File: src/rtl/aes128_pkg.sv
// AES-128 shared types, constants and GF(2^8) helpers.
// aes128_sbox is the single S-box used by forward and inverse paths.
package aes128_pkg;

  localparam int AES128_ROUNDS = 10;
  localparam logic [7:0] RCON_INIT = 8'h01;

  typedef enum logic {
    IDLE,
    OUT
  } kexp_state_t;

  function automatic logic [7:0] xtime(input logic [7:0] r);
    return {r[6:0], 1'b0} ^ (r[7] ? 8'h1b : 8'h00);
  endfunction

  function automatic logic [7:0] rotl8(
    input logic [7:0] x,
    input int unsigned n
  );
    return (x << n) | (x >> (8 - n));
  endfunction

  function automatic logic [7:0] gf_mul(
    input logic [7:0] a,
    input logic [7:0] b
  );
    logic [7:0] p;
    logic [7:0] t;
    p = 8'h00;
    t = a;
    for (int i = 0; i < 8; i++) begin
      if (b[i]) p = p ^ t;
      t = xtime(t);
    end
    return p;
  endfunction

  // x^254 is the multiplicative inverse; 0 maps to 0
  function automatic logic [7:0] gf_inv(input logic [7:0] x);
    logic [7:0] s;
    logic [7:0] r;
    s = x;
    r = 8'h01;
    for (int i = 1; i < 8; i++) begin
      s = gf_mul(s, s);
      r = gf_mul(r, s);
    end
    return r;
  endfunction

  function automatic logic [7:0] aes128_sbox(
    input logic [7:0] x,
    input logic       inv
  );
    logic [7:0] a;
    if (inv) begin
      a = rotl8(x, 1) ^ rotl8(x, 3) ^ rotl8(x, 6) ^ 8'h05;
      return gf_inv(a);
    end
    a = gf_inv(x);
    return a ^ rotl8(a, 1) ^ rotl8(a, 2)
             ^ rotl8(a, 3) ^ rotl8(a, 4) ^ 8'h63;
  endfunction

endpackage

File: src/rtl/aes128_key_round_fwd.sv
// One combinational forward AES-128 key schedule step.
// Maps the current round key and rcon to the next round key.
module aes128_key_round_fwd
  import aes128_pkg::*;
(
  input  logic [127:0] i_key,
  input  logic [7:0]   i_rcon,
  output logic [127:0] o_next_key
);

  logic [31:0] w_w0;
  logic [31:0] w_w1;
  logic [31:0] w_w2;
  logic [31:0] w_w3;
  logic [31:0] w_rot;
  logic [31:0] w_sub;
  logic [31:0] w_t;
  logic [31:0] w_n0;
  logic [31:0] w_n1;
  logic [31:0] w_n2;
  logic [31:0] w_n3;

  assign {w_w0, w_w1, w_w2, w_w3} = i_key;

  assign w_rot = {w_w3[23:0], w_w3[31:24]};

  assign w_sub = {
    aes128_sbox(w_rot[31:24], 1'b0),
    aes128_sbox(w_rot[23:16], 1'b0),
    aes128_sbox(w_rot[15:8],  1'b0),
    aes128_sbox(w_rot[7:0],   1'b0)
  };

  assign w_t  = w_sub ^ {i_rcon, 24'h0};
  assign w_n0 = w_w0 ^ w_t;
  assign w_n1 = w_w1 ^ w_n0;
  assign w_n2 = w_w2 ^ w_n1;
  assign w_n3 = w_w3 ^ w_n2;

  assign o_next_key = {w_n0, w_n1, w_n2, w_n3};

endmodule

File: src/rtl/aes128_key_expansion_fwd.sv
// Forward AES-128 key schedule streaming round keys 0..10.
// Captures round key 10 for the decipher key schedule.
module aes128_key_expansion_fwd
  import aes128_pkg::*;
#(
  parameter int NUM_ROUNDS = AES128_ROUNDS
) (
  input  logic         clk_sys,
  input  logic         rst,
  input  logic         key_valid,
  output logic         key_ready,
  input  logic [127:0] cipher_key,
  output logic         rkey_valid,
  input  logic         rkey_ready,
  output logic [127:0] rkey_data,
  output logic [3:0]   rkey_num,
  output logic [127:0] round_key_10,
  output logic         key10_valid,
  output logic         busy
);

  generate
    if (NUM_ROUNDS != AES128_ROUNDS) begin : g_bad_rounds
      $error("aes128_key_expansion_fwd: NUM_ROUNDS must be 10");
    end
  endgenerate

  localparam logic [3:0] LAST = 4'(NUM_ROUNDS);

  kexp_state_t  r_state;
  logic [127:0] r_key;
  logic [7:0]   r_rcon;
  logic [3:0]   r_num;
  logic [127:0] r_rk10;
  logic         r_k10v;
  logic [127:0] w_next;

  aes128_key_round_fwd u_round (
    .i_key      (r_key),
    .i_rcon     (r_rcon),
    .o_next_key (w_next)
  );

  always_ff @(posedge clk_sys) begin
    if (rst) begin
      r_state <= IDLE;
      r_key   <= '0;
      r_rcon  <= RCON_INIT;
      r_num   <= '0;
      r_rk10  <= '0;
      r_k10v  <= 1'b0;
    end else begin
      unique case (r_state)
        IDLE: begin
          if (key_valid) begin
            r_key   <= cipher_key;
            r_num   <= '0;
            r_rcon  <= RCON_INIT;
            r_k10v  <= 1'b0;
            r_state <= OUT;
          end
        end
        OUT: begin
          if (rkey_ready) begin
            if (r_num == LAST) begin
              r_rk10  <= r_key;
              r_k10v  <= 1'b1;
              r_state <= IDLE;
            end else begin
              r_key  <= w_next;
              r_num  <= r_num + 4'd1;
              r_rcon <= xtime(r_rcon);
            end
          end
        end
      endcase
    end
  end

  assign key_ready    = (r_state == IDLE);
  assign rkey_valid   = (r_state == OUT);
  assign busy         = (r_state == OUT);
  assign rkey_data    = r_key;
  assign rkey_num     = r_num;
  assign round_key_10 = r_rk10;
  assign key10_valid  = r_k10v;

endmodule

File: config.mk
export PLATFORM = asap7
export DESIGN_NAME = aes128_key_expansion_fwd
export DESIGN_NICKNAME = d
export VERILOG_FILES = /design/src/rtl/aes128_pkg.sv /design/src/rtl/aes128_key_round_fwd.sv /design/src/rtl/aes128_key_expansion_fwd.sv
export SDC_FILE = /design/constraint.sdc
export NUM_CORES = 2
export LEC_CHECK = 0
export ABC_AREA = 1
export BUFFER_PORTS_ARGS = -buffer_cell BUFx3_ASAP7_75t_R
export CAP_MARGIN = 20
export CORE_ASPECT_RATIO = 0.75
export CORE_UTILIZATION = 55
export CORNER = BC
export CTS_CLUSTER_SIZE = 24
export DETAILED_ROUTE_END_ITERATION = 10
export GPL_ROUTABILITY_DRIVEN = 0
export HOLD_SLACK_MARGIN = 3.0
export PLACE_DENSITY = 0.84
export SLEW_MARGIN = 25
export SYNTH_ARGS = -nofsm -noshare
export SYNTH_HDL_FRONTEND = slang
export SYNTH_SLANG_ARGS = --single-unit
File: constraint.sdc
# times in ps, capacitances in fF
create_clock -name clk_sys -period 1680 [get_ports clk_sys]
set_input_delay 0 -clock clk_sys [delete_from_list [all_inputs] [get_ports clk_sys]]
set_output_delay 0 -clock clk_sys [all_outputs]
set_load 2 [all_outputs]
File: asap7_excerpts/config.mk
# Excerpt of asap7/config.mk
# A value set with ?= is a default, which the design's own settings replace.
export DONT_USE_CELLS          = *x1p*_ASAP7* *xp*_ASAP7*
export DONT_USE_CELLS          += SDF* ICG*
export IO_PLACER_H             ?= M4
export IO_PLACER_V             ?= M5
export MIN_ROUTING_LAYER       ?= M2
export MIN_CLK_ROUTING_LAYER   ?= M4
export MAX_ROUTING_LAYER       ?= M7
File: asap7_excerpts/tech.lef
# Excerpt of asap7/lef/asap7_tech_1x_201209.lef
LAYER M2
  TYPE ROUTING ;
  DIRECTION HORIZONTAL ;
  WIDTH 0.018 ;
  PITCH 0.045 0.036 ;
END M2
LAYER M3
  TYPE ROUTING ;
  DIRECTION VERTICAL ;
  PITCH 0.036 ;
  WIDTH 0.018 ;
END M3
LAYER M4
  TYPE ROUTING ;
  DIRECTION HORIZONTAL ;
  PITCH 0.048 ;
  WIDTH 0.024 ;
END M4
LAYER M5
  TYPE ROUTING ;
  DIRECTION VERTICAL ;
  PITCH 0.048 ;
  WIDTH 0.024 ;
END M5
LAYER M6
  TYPE ROUTING ;
  DIRECTION HORIZONTAL ;
  PITCH 0.064 ;
  WIDTH 0.032 ;
END M6
LAYER M7
  TYPE ROUTING ;
  DIRECTION VERTICAL ;
  PITCH 0.064 ;
  WIDTH 0.032 ;
  TYPE ROUTING ;
  DIRECTION VERTICAL ;
END M7
# Excerpt of asap7/lef/asap7sc7p5t_28_R_1x_220121a.lef
SITE asap7sc7p5t
  CLASS CORE ;
  SIZE 0.054 BY 0.270 ;
END asap7sc7p5t
File: asap7_excerpts/setRC.tcl
# Excerpt of asap7/setRC.tcl
# kohm/um and fF/um, for estimates until the routed wires are extracted.
set_layer_rc -layer M2 -resistance 4.62311E-02 -capacitance 1.84542E-01
set_layer_rc -layer M3 -resistance 3.63251E-02 -capacitance 1.53955E-01
set_layer_rc -layer M4 -resistance 2.03083E-02 -capacitance 1.89434E-01
set_layer_rc -layer M5 -resistance 1.93005E-02 -capacitance 1.71593E-01
set_layer_rc -layer M6 -resistance 1.18619E-02 -capacitance 1.76146E-01
set_layer_rc -layer M7 -resistance 1.25311E-02 -capacitance 1.47030E-01
set_wire_rc -signal -resistance 3.23151E-02 -capacitance 1.73323E-01
set_wire_rc -clock -resistance 5.13971E-02 -capacitance 1.44549E-01
File: asap7_excerpts/cells.lib
/* Excerpt of the cell library that the flow read, with its values unchanged. Cells: for some kinds
   of gate, the type with the most total area after synthesis. Some cells of the worst setup path
   after synthesis are included. Delay tables are given for some arcs of that path. The other tables
   are samples, cut to their first index points. All files have the units and conditions of the
   first. Everything else is left out. */
/* asap7/lib/NLDM/asap7sc7p5t_AO_RVT_FF_nldm_211120.lib.gz */
library (asap7sc7p5t_AO_RVT_FF_nldm_211120) {
  delay_model : table_lookup;
  capacitive_load_unit (1,ff);
  leakage_power_unit : "1pW";
  time_unit : "1ps";
  voltage_unit : "1V";
  nom_temperature : 0;
  nom_voltage : 0.77;
  operating_conditions (PVT_0P77V_0C) {
    process : 1;
    temperature : 0;
    voltage : 0.77;
  }
  cell (AOI21x1_ASAP7_75t_R) {
    area : 0.11664;
    leakage_power () {
      value : 80.7926;
    }
    pin (Y) {
      direction : output;
      function : "(!A1 * !B) + (!A2 * !B)";
    }
    pin (A1) {
      direction : input;
      capacitance : 1.23979;
    }
    pin (A2) {
      direction : input;
      capacitance : 1.08977;
    }
    pin (B) {
      direction : input;
      capacitance : 1.24162;
    }
  }
}
/* asap7/lib/NLDM/asap7sc7p5t_OA_RVT_FF_nldm_211120.lib.gz */
library (asap7sc7p5t_OA_RVT_FF_nldm_211120) {
  lu_table_template (delay_template_7x7_x1) {
    variable_1 : input_net_transition;
    variable_2 : total_output_net_capacitance;
  }
  cell (OAI21x1_ASAP7_75t_R) {
    area : 0.11664;
    leakage_power () {
      value : 91.5746;
    }
    pin (Y) {
      direction : output;
      function : "(!A1 * !A2) + (!B)";
      timing () {
        related_pin : "A2";
        timing_sense : negative_unate;
        timing_type : combinational;
        cell_rise (delay_template_7x7_x1) {
          index_1 ("5, 10, 20, 40, 80, 160, 320");
          index_2 ("0.72, 1.44, 2.88, 5.76, 11.52, 23.04, 46.08");
          values ( \
            "7.62249, 9.5004, 13.1941, 20.5259, 35.1274, 64.3086, 122.646", \
            "8.79694, 10.7015, 14.4116, 21.754, 36.3768, 65.5727, 123.861", \
            "10.6223, 12.7978, 16.8088, 24.1873, 38.8103, 68.0325, 126.366", \
            "13.2696, 15.9262, 20.5735, 28.794, 43.4584, 72.717, 131.206", \
            "17.2274, 20.5181, 26.2519, 36.0986, 52.9224, 82.4706, 140.835", \
            "23.354, 27.4966, 34.5892, 46.7621, 66.4664, 100.974, 160.968", \
            "32.9131, 38.2257, 47.4283, 62.7154, 87.3468, 128.026, 197.173" \
          );
        }
      }
    }
    pin (A1) {
      direction : input;
      capacitance : 1.23921;
    }
    pin (A2) {
      direction : input;
      capacitance : 1.07892;
    }
    pin (B) {
      direction : input;
      capacitance : 1.37889;
    }
  }
}
/* asap7/lib/NLDM/asap7sc7p5t_SIMPLE_RVT_FF_nldm_211120.lib.gz */
library (asap7sc7p5t_SIMPLE_RVT_FF_nldm_250407) {
  lu_table_template (delay_template_7x7) {
    variable_1 : input_net_transition;
    variable_2 : total_output_net_capacitance;
  }
  power_lut_template (power_template_7x7) {
    variable_1 : input_transition_time;
    variable_2 : total_output_net_capacitance;
  }
  cell (NAND2x1_ASAP7_75t_R) {
    area : 0.08748;
    cell_leakage_power : 73.0228;
    leakage_power () {
      value : 73.0228;
    }
    pin (Y) {
      direction : output;
      function : "(!A) + (!B)";
    }
    pin (A) {
      direction : input;
      capacitance : 1.07898;
    }
    pin (B) {
      direction : input;
      capacitance : 1.08055;
    }
  }
  cell (XOR2x2_ASAP7_75t_R) {
    area : 0.16038;
    cell_leakage_power : 157.72;
    leakage_power () {
      value : 157.72;
    }
    pin (Y) {
      direction : output;
      function : "(A * !B) + (!A * B)";
      timing () {
        related_pin : "B";
        timing_sense : non_unate;
        timing_type : combinational;
        cell_rise (delay_template_7x7) {
          index_1 ("5, 10, 20, 40, 80, 160, 320");
          index_2 ("1.44, 2.88, 5.76, 11.52, 23.04, 46.08, 92.16");
          values ( \
            "23.7563, 26.3745, 30.8549, 38.8895, 54.2573, 84.6917, 145.422", \
            "25.3921, 28.0178, 32.4869, 40.5247, 55.8974, 86.3347, 147.082", \
            "28.3523, 30.9757, 35.4471, 43.4804, 58.8523, 89.293, 150.045", \
            "32.7811, 35.3928, 39.8584, 47.8967, 63.2699, 93.7107, 154.458", \
            "39.2371, 41.8523, 46.3264, 54.3679, 69.7531, 100.177, 160.907", \
            "48.7828, 51.403, 55.8866, 63.9474, 79.327, 109.777, 170.522", \
            "63.5591, 66.2051, 70.6985, 78.7952, 94.2042, 124.651, 185.44" \
          );
        }
      }
      internal_power () {
        related_pin : "B";
        rise_power (power_template_7x7) {
          index_1 ("5, 10");
          index_2 ("1.44, 2.88");
          values ( \
            "1.3127, 1.32641", \
            "1.30027, 1.31675" \
          );
        }
      }
    }
    pin (A) {
      direction : input;
      capacitance : 0.995826;
    }
    pin (B) {
      direction : input;
      capacitance : 1.08174;
    }
  }
}
Word level (Yosys, flattened, before mapping). Cells that the tools add are included.

Add/sub/neg operators: 1. Equality and inequality tests: 5. Muxes and demuxes: 833. Bitwise logic cells: 799. Reduce and logical (&&, ||, !) cells: 3.

Operators by type and width (count): XOR 8 bit (744); two-way mux 8 bit (423); two-way mux 5 bit (369); two-way mux 128 bit (3); case mux 128 bit (2 select lines) (1); XOR 32 bit (5); bitwise OR 8 x 1 -> 8 bit (4); bitwise OR 8 x 2 -> 8 bit (4); bitwise OR 8 x 3 -> 8 bit (4); bitwise OR 8 x 4 -> 8 bit (4); two-way mux 4 bit (7); two-way mux 7 bit (4); inverter 1 bit (first input constant) (28); two-way mux 6 bit (4); inverter 4 bit (4); case mux 8 bit (2 select lines) (1); two-way mux 3 bit (4); two-way mux 1 bit (10); AND reduction 3 bit (3); two-way mux 2 bit (4); case mux 4 bit (2 select lines) (1); XOR 8 x 5 -> 8 bit (1); != test 2 bit (second input constant) (3); adder 4 x 1 -> 4 bit (second input constant) (1); other kinds (4) (5).

Bits in registers: 270. Input bits: 132. Output and inout bits: 264. Logic and storage cells: 1647.

Depth between registers and ports, before layout.
Depth in word-level cells: 141. Depth in mapped cells: 81. Mapped depth without buffers: 78.

Cells and area by module. A second synthesis with hierarchy kept.

Cells, all modules: 14475. Area total of the unflattened synthesis: 1596.073 sq um.

Modules (own cells, without submodules): aes128_key_round_fwd (times used 1, cells an instance 12727, area an instance 1392.375 sq um, sequential area each 0.000 sq um); aes128_key_expansion_fwd (times used 1, cells an instance 1748, area an instance 203.697 sq um, sequential area each 78.732 sq um).

Worst setup path after synthesis. Ideal clock, no wire load.

Kind: reg2reg. From: reg r_key[13], in the netlist rkey_data[13]. To: reg r_key[48], in the netlist rkey_data[48]. Setup time: 15.0 ps. Arrival time: 1452.7 ps. Data required time: 1665.0 ps. Setup slack: 212.2 ps. Cell stages (with the launch flop): 64. Path buffers: 3. Clock period less this slack: 1467.8 ps. Path through: DFFHQNx1 BUFx4f XOR2x2 XOR2x2 XOR2x2 NOR2x1 XOR2x2 XOR2x2 NOR2x2 OAI21x1 AOI21x1 XOR2x2 NAND2x1 NAND2x2 NOR2x1 XOR2x2 XOR2x2 INVx1 [... 28 more ...] OAI21x1 NAND2x1 XOR2x2 OAI21x1 AOI21x1 INVx1 AOI21x1 XOR2x2 OAI21x1 AOI21x1 NOR2x1 XOR2x2 XOR2x2 XOR2x2 NOR2x1 OAI21x1 AND3x1 OA21x2.

Word-level cells in the longest chain between the ends: 136. Elaborated cells on any way between the ends: 396. Classes of those cells: 201 x mux; 195 x bitwise.

Ends and longest elaborated chain: start: declaration (line aes128_key_expansion_fwd.sv:31) `logic [127:0] r_key;`; start signal: assignment (line aes128_key_expansion_fwd.sv:56) `r_key <= cipher_key;`; start signal: assignment (line aes128_key_expansion_fwd.sv:70) `r_key <= w_next;`; XOR 8 bit (line aes128_pkg.sv:14) `return {r[6:0], 1'b0} ^ (r[7] ? 8'h1b : 8'h00);`; XOR 8 bit (line aes128_pkg.sv:33) `if (b[i]) p = p ^ t;`; two-way mux 8 bit (line aes128_pkg.sv:33); XOR 8 bit (line aes128_pkg.sv:33); two-way mux 8 bit (line aes128_pkg.sv:33); XOR 8 bit (line aes128_pkg.sv:33); two-way mux 8 bit (line aes128_pkg.sv:33); XOR 8 bit (line aes128_pkg.sv:33); [... 120 more ...]; inverter 4 bit (no line) *; XOR 32 bit * (line aes128_key_round_fwd.sv:34) `assign w_t = w_sub ^ {i_rcon, 24'h0};`; XOR 32 bit * (line aes128_key_round_fwd.sv:35) `assign w_n0 = w_w0 ^ w_t;`; XOR 32 bit * (line aes128_key_round_fwd.sv:36) `assign w_n1 = w_w1 ^ w_n0;`; XOR 32 bit * (line aes128_key_round_fwd.sv:37) `assign w_n2 = w_w2 ^ w_n1;`; two-way mux 128 bit * (line aes128_key_expansion_fwd.sv:65) `if (r_num == LAST) begin`; two-way mux 128 bit * (line aes128_key_expansion_fwd.sv:64) `if (rkey_ready) begin`; case mux 128 bit (2 select lines) * (line aes128_key_expansion_fwd.sv:53) `unique case (r_state)`.

Every way passes the cells marked *; elsewhere a longest branch is shown, timed or not. The select of a mux whose other input is x is not followed. A chain may end at the register's enable or synchronous reset.

Worst setup path in the final report.
From: reg r_key[30], in the netlist rkey_data[30]. To: reg r_key[0], in the netlist rkey_data[0].

Word-level cells in the longest chain between the ends: 137. Elaborated cells on any way between the ends: 398. Classes of those cells: 202 x mux; 196 x bitwise.

Ends and longest elaborated chain: XOR 8 bit / two-way mux 8 bit (equally long branches) (line aes128_pkg.sv:14, aes128_pkg.sv:33); XOR 8 bit / two-way mux 5 bit (equally long branches) (line aes128_pkg.sv:33, aes128_pkg.sv:14); two-way mux 8 bit / XOR 8 bit (equally long branches) (line aes128_pkg.sv:33, aes128_pkg.sv:14); XOR 8 bit (line aes128_pkg.sv:33); two-way mux 8 bit (line aes128_pkg.sv:33); XOR 8 bit (line aes128_pkg.sv:33); two-way mux 8 bit (line aes128_pkg.sv:33); XOR 8 bit (line aes128_pkg.sv:33); [... 121 more ...]; XOR 32 bit * (line aes128_key_round_fwd.sv:34); XOR 32 bit * (line aes128_key_round_fwd.sv:35); XOR 32 bit * (line aes128_key_round_fwd.sv:36); XOR 32 bit * (line aes128_key_round_fwd.sv:37); XOR 32 bit * (line aes128_key_round_fwd.sv:38) `assign w_n3 = w_w3 ^ w_n2;`; two-way mux 128 bit * (line aes128_key_expansion_fwd.sv:65); two-way mux 128 bit * (line aes128_key_expansion_fwd.sv:64); case mux 128 bit (2 select lines) * (line aes128_key_expansion_fwd.sv:53).

Marks and branches as above.

The excerpt's cells in the synthesized netlist.
Cells by type: XOR2x2 (count 1748, area 280.344 sq um); AOI21x1 (count 1796, area 209.485 sq um); OAI21x1 (count 1706, area 198.988 sq um); NAND2x1 (count 2173, area 190.094 sq um); other types (37) (count 5946, area 618.192 sq um); all cells (count 13369, area 1497.104 sq um).

Worst setup path after synthesis, arc by arc. Ideal clock, no wire load.

Kind: reg2reg. Launch clock arrival: 0.0 ps.

Arcs: DFFHQNx1 (timing arc CLK to QN, edge in and out rise to rise, input transition 0.0 ps, fanout 1, output load 1.09 fF, cell delay 33.9 ps); BUFx4f (timing arc A to Y, edge in and out rise to rise, input transition 15.1 ps, fanout 9, output load 9.32 fF, cell delay 20.1 ps); XOR2x2 (timing arc A to Y, edge in and out rise to rise, input transition 17.1 ps, fanout 6, output load 5.54 fF, cell delay 33.6 ps); XOR2x2 (timing arc A to Y, edge in and out rise to rise, input transition 20.8 ps, fanout 9, output load 8.42 fF, cell delay 38.5 ps); XOR2x2 (timing arc A to Y, edge in and out rise to rise, input transition 29.2 ps, fanout 8, output load 7.83 fF, cell delay 39.3 ps); NOR2x1 (timing arc B to Y, edge in and out rise to fall, input transition 27.6 ps, fanout 1, output load 1.00 fF, cell delay 10.8 ps); XOR2x2 (timing arc A to Y, edge in and out fall to rise, input transition 12.0 ps, fanout 2, output load 2.60 fF, cell delay 27.6 ps); XOR2x2 (timing arc A to Y, edge in and out rise to rise, input transition 12.4 ps, fanout 4, output load 6.63 fF, cell delay 33.9 ps); NOR2x2 (timing arc B to Y, edge in and out rise to fall, input transition 24.0 ps, fanout 5, output load 6.12 fF, cell delay 17.1 ps); OAI21x1 (timing arc A1 to Y, edge in and out fall to rise, input transition 28.7 ps, fanout 2, output load 2.18 fF, cell delay 18.1 ps); AOI21x1 (timing arc A2 to Y, edge in and out rise to fall, input transition 23.0 ps, fanout 2, output load 1.91 fF, cell delay 11.5 ps); XOR2x2 (timing arc A to Y, edge in and out fall to rise, input transition 16.7 ps, fanout 3, output load 3.21 fF, cell delay 29.8 ps); [... 40 more ...]; AOI21x1 (timing arc A2 to Y, edge in and out fall to rise, input transition 26.8 ps, fanout 2, output load 2.16 fF, cell delay 15.9 ps); XOR2x2 (timing arc B to Y, edge in and out rise to rise, input transition 20.7 ps, fanout 2, output load 2.76 fF, cell delay 30.9 ps); OAI21x1 (timing arc B to Y, edge in and out rise to fall, input transition 13.0 ps, fanout 1, output load 1.24 fF, cell delay 9.6 ps); AOI21x1 (timing arc A1 to Y, edge in and out fall to rise, input transition 11.7 ps, fanout 1, output load 1.05 fF, cell delay 9.3 ps); NOR2x1 (timing arc A to Y, edge in and out rise to fall, input transition 14.6 ps, fanout 3, output load 3.15 fF, cell delay 15.8 ps); XOR2x2 (timing arc B to Y, edge in and out fall to rise, input transition 20.9 ps, fanout 5, output load 5.40 fF, cell delay 35.1 ps); XOR2x2 (timing arc A to Y, edge in and out rise to rise, input transition 20.5 ps, fanout 4, output load 4.21 fF, cell delay 32.3 ps); XOR2x2 (timing arc A to Y, edge in and out rise to rise, input transition 17.3 ps, fanout 3, output load 3.31 fF, cell delay 30.2 ps); NOR2x1 (timing arc B to Y, edge in and out rise to fall, input transition 14.5 ps, fanout 3, output load 2.78 fF, cell delay 13.7 ps); OAI21x1 (timing arc A2 to Y, edge in and out fall to rise, input transition 24.2 ps, fanout 2, output load 1.88 fF, cell delay 14.7 ps); AND3x1 (timing arc A to Y, edge in and out rise to rise, input transition 19.5 ps, fanout 1, output load 0.61 fF, cell delay 19.3 ps); OA21x2 (timing arc A1 to Y, edge in and out rise to rise, input transition 8.7 ps, fanout 1, output load 0.62 fF, cell delay 15.4 ps).

Arrival time: 1452.7 ps. Data required time: 1665.0 ps. Setup slack: 212.2 ps.

==> qor.csv <==
stage,metric,value,unit
clock_network,cts.sinks,270,
clock_network,cts_tree,built,
hold_path,holdCritPathClass,primary input to register,
clock_network,worstSkewPairLatency,75,ps
sta,finalHoldViolations,0,
synth,ys_types,41,
critical_path,cp-end-kind,register,
critical_path,required,1740,ps
synth,seq_area_frac_synth,5.26,%
placed_design,dpl.hpwl,31400,µm
placed_design,dp.cells,14100,
placed_design,io_buffers,395,
die,start_util,55.1,%
critical_path,worstPathMaxFanout,14,
final_layout,drive_above_1_share,32.3,%
die,ioPinCount,396,
global_route,grt_max_degree,78,
routing,postRouteAntennaNets,0,
sta,fin_skew,11.8,ps
global_route,grt.total_usage,15.3,%
clock_network,ctsLongestPathBuffers,3,
routing,drt_iter0_drc,1612,
critical_path,ff2ff_path_depth,65,
synth,syn_inst,13400,
global_route,first_global_vias,106000,
global_route,grt_pass1_wl,58300,µm
outcome,status,finished clean,
synth,async_flop_share,0,%
synth,post_synth.cell_area_avg,0.112,µm²
critical_path,startpoint,rkey_data[30]$_SDFFE_PP0P_,
synth,netlist_area,1500,µm²
sta,setup_violations,0,
critical_path,rrSetupSlack,37,ps
synth,yosysWarnings,1,
global_route,grt_remaining_overflow,0,
critical_path,critPathMaxStageDelay,58,ps
hold_path,hold_depth,6,
synth,synth_seq_cells,270,
routing,drc,0,
sta,relSlewSlack,17.2,%
routing,drt_wl_total,38900,µm
final_layout,num_antenna_cells,0,
sta,final.setup.worst_slack,36.8,ps
critical_path,endpoint,rkey_data[0]$_SDFFE_PP0P_,
routing,wl_per_cell,2.61,µm
die,num_rows,167,
critical_path,slowest_stage,DFFHQNx2,
final_layout,area_delta_synth_final,7.22,%
sta,min_period_over_period,97.8,%
sta,final.min_clock_period,1643,ps
critical_path,r2r-end,rkey_data[0]$_SDFFE_PP0P_,
routing,vias,122000,
run,cap_violations,0,
clock_network,cts-buffers-inserted,19,
sta,fmax,609,MHz
sta,final_max_slew_viol_count,0,
clock_network,cts-root-buf,BUFx16f,
die,core,2710,µm²
routing,drtPass1Iterations,5,
routing,viasPerCell,8.16,
die,die_x,62.2,µm
final_layout,utilization,59.1,%
final_layout,stdcell_count,14900,
critical_path,worst_path_most_repeated_cell,XOR2x2,
synth,syn_nets,13500,
synth,synthFlopType,DFFHQNx1,
critical_path,crit_type,register to register,
die,die_area,2940,µm²
die,die_height,47.2,µm
placed_design,dp_slack,5.65,ps
critical_path,timing.rr.start,rkey_data[30]$_SDFFE_PP0P_,
sta,tightest_slew,265,ps
clock_network,htreeDepth,1,
clock_network,clk_pin_slew,17,ps
critical_path,cp-start-kind,register,
final_layout,nets,14500,
critical_path,arrival,1703,ps
[cell type report]
type                    count  area, µm²
fillers                 13200       1110
inverters                1108       50.0
repair buffers           1347        109
flip-flops and latches    270       78.9
clock buffers              23       8.86
multi-input cells       11600       1340
well taps                 503       14.7
clock inverters             9       2.95
[metrics by stage]
step	hold slack (ps)	setup TNS (ps)	cell area, µm²
floorplan	5.29	0	1500
global placement	17.4	0	1530
detailed placement	17.5	0	1530
CTS	3.00	0	1590
global route	6.36	-0.104	1610
finish	8.90	0	1610
[worst min-delay path by stage]
stage	from	endpoint	slack, ps
3_3_place_gp	cipher_key[29]	rkey_data[29]$_SDFFE_PP0P_	17
6_report	cipher_key[104]	rkey_data[104]$_SDFFE_PP0P_	9
2_1_floorplan	cipher_key[0]	rkey_data[0]$_SDFFE_PP0P_	5
5_1_grt	cipher_key[42]	rkey_data[42]$_SDFFE_PP0P_	6
3_5_place_dp	cipher_key[29]	rkey_data[29]$_SDFFE_PP0P_	17
4_1_cts	key_valid	busy$_SDFF_PP0_	3
[synthesized netlist by cell type (11+ instances only)]
cell / count / area (µm²)
XNOR2x2: 502 / 80.5
AOI21x1: 1796 / 209
INVx3: 13 / 0.948
BUFx4f: 26 / 3.03
AND3x1: 87 / 7.61
BUFx2: 249 / 18.2
OAI21x1: 1706 / 199
OA21x2: 501 / 51.1
NAND2x1: 2173 / 190
BUFx3: 45 / 3.94
NOR3x1: 127 / 20.4
XOR2x2: 1748 / 280
NOR2x2: 65 / 9.48
NAND3x1: 359 / 57.6
NAND2x2: 87 / 12.7
AO21x1: 312 / 27.3
OA211x2: 11 / 1.28
BUFx6f: 28 / 4.08
AND2x2: 194 / 17.0
NOR2x1: 1917 / 168
INVx1: 1034 / 45.2
INVx2: 59 / 3.44
DFFHQNx1: 270 / 78.7
OR2x2: 15 / 1.31
[cells in the final DEF (no fill, tap or decap), types with 5 or more instances in the layout]
| master | count |
|---|---|
| NOR3x1 | 127 |
| BUFx2 | 700 |
| NAND2x1 | 2149 |
| OA211x2 | 11 |
| OA21x2 | 501 |
| XOR2x2 | 1749 |
| OAI21x1 | 1706 |
| AO32x1 | 5 |
| NAND2x2 | 111 |
| INVx2 | 64 |
| INVx3 | 18 |
| INVx1 | 1024 |
| BUFx6f | 13 |
| DFFHQNx2 | 12 |
| NOR2x1 | 1903 |
| XNOR2x1 | 5 |
| OR2x2 | 15 |
| BUFx3 | 632 |
| BUFx24 | 17 |
| AND3x1 | 87 |
| AOI21x1 | 1796 |
| XNOR2x2 | 503 |
| AND2x2 | 192 |
| DFFHQNx1 | 257 |
| NAND3x1 | 356 |
| XOR2x1 | 5 |
| AO21x1 | 312 |
| NOR2x2 | 79 |
[state kept, by name, indices dropped and copies added (netlist names)]
signal,cells
rkey_data,128
r_rcon,8
key10_valid,1
rkey_num,4
busy,1
round_key_10,128
[repair_timing]
action | CTS | global route
endpoints found under the setup margin | 1 | 126
gates resized for setup | 1 | 62
endpoints found under the hold margin | 140 | 0
setup buffers | 0 | 96
hold buffers | 700 | 0
pin swaps | 0 | 25
[cells by family (layout without fill, tap and decap cells)]
logic type | count (synthesis) | in the layout | share of synthesized area [%]
AO/OA/AOI/OAI | 4343 | 4343 | 32.8
flip-flops | 270 | 270 | 5.26
buffers and inverters | 1463 | 2487 | 5.34
XOR/XNOR | 2262 | 2262 | 24.2
AND/OR/NAND/NOR | 5031 | 5031 | 32.4
[critical path: cells and delay by family (launching register included)]
| family | cells | cell delay [ps] |
|---|---|---|
| compound gates | 20 | 357 |
| xor+xnor | 17 | 582 |
| buf+inv | 8 | 155 |
| flops | 1 | 58 |
| simple gates | 20 | 423 |
[per-layer routing]
layer | up-vias | global-route usage (%) | wire length [µm]
M1 | 45600 | - | -
M6 | 0 | 0 | 23
M4 | 751 | 5.41 | 6280
M3 | 9399 | 29.7 | 17900
M5 | 14 | 1.74 | 811
M7 | - | 0 | 0
M2 | 65800 | 37.6 | 13900
Power is not shown: default switching activity piles up to over one toggle a cycle in this logic, so the estimate is an artifact.
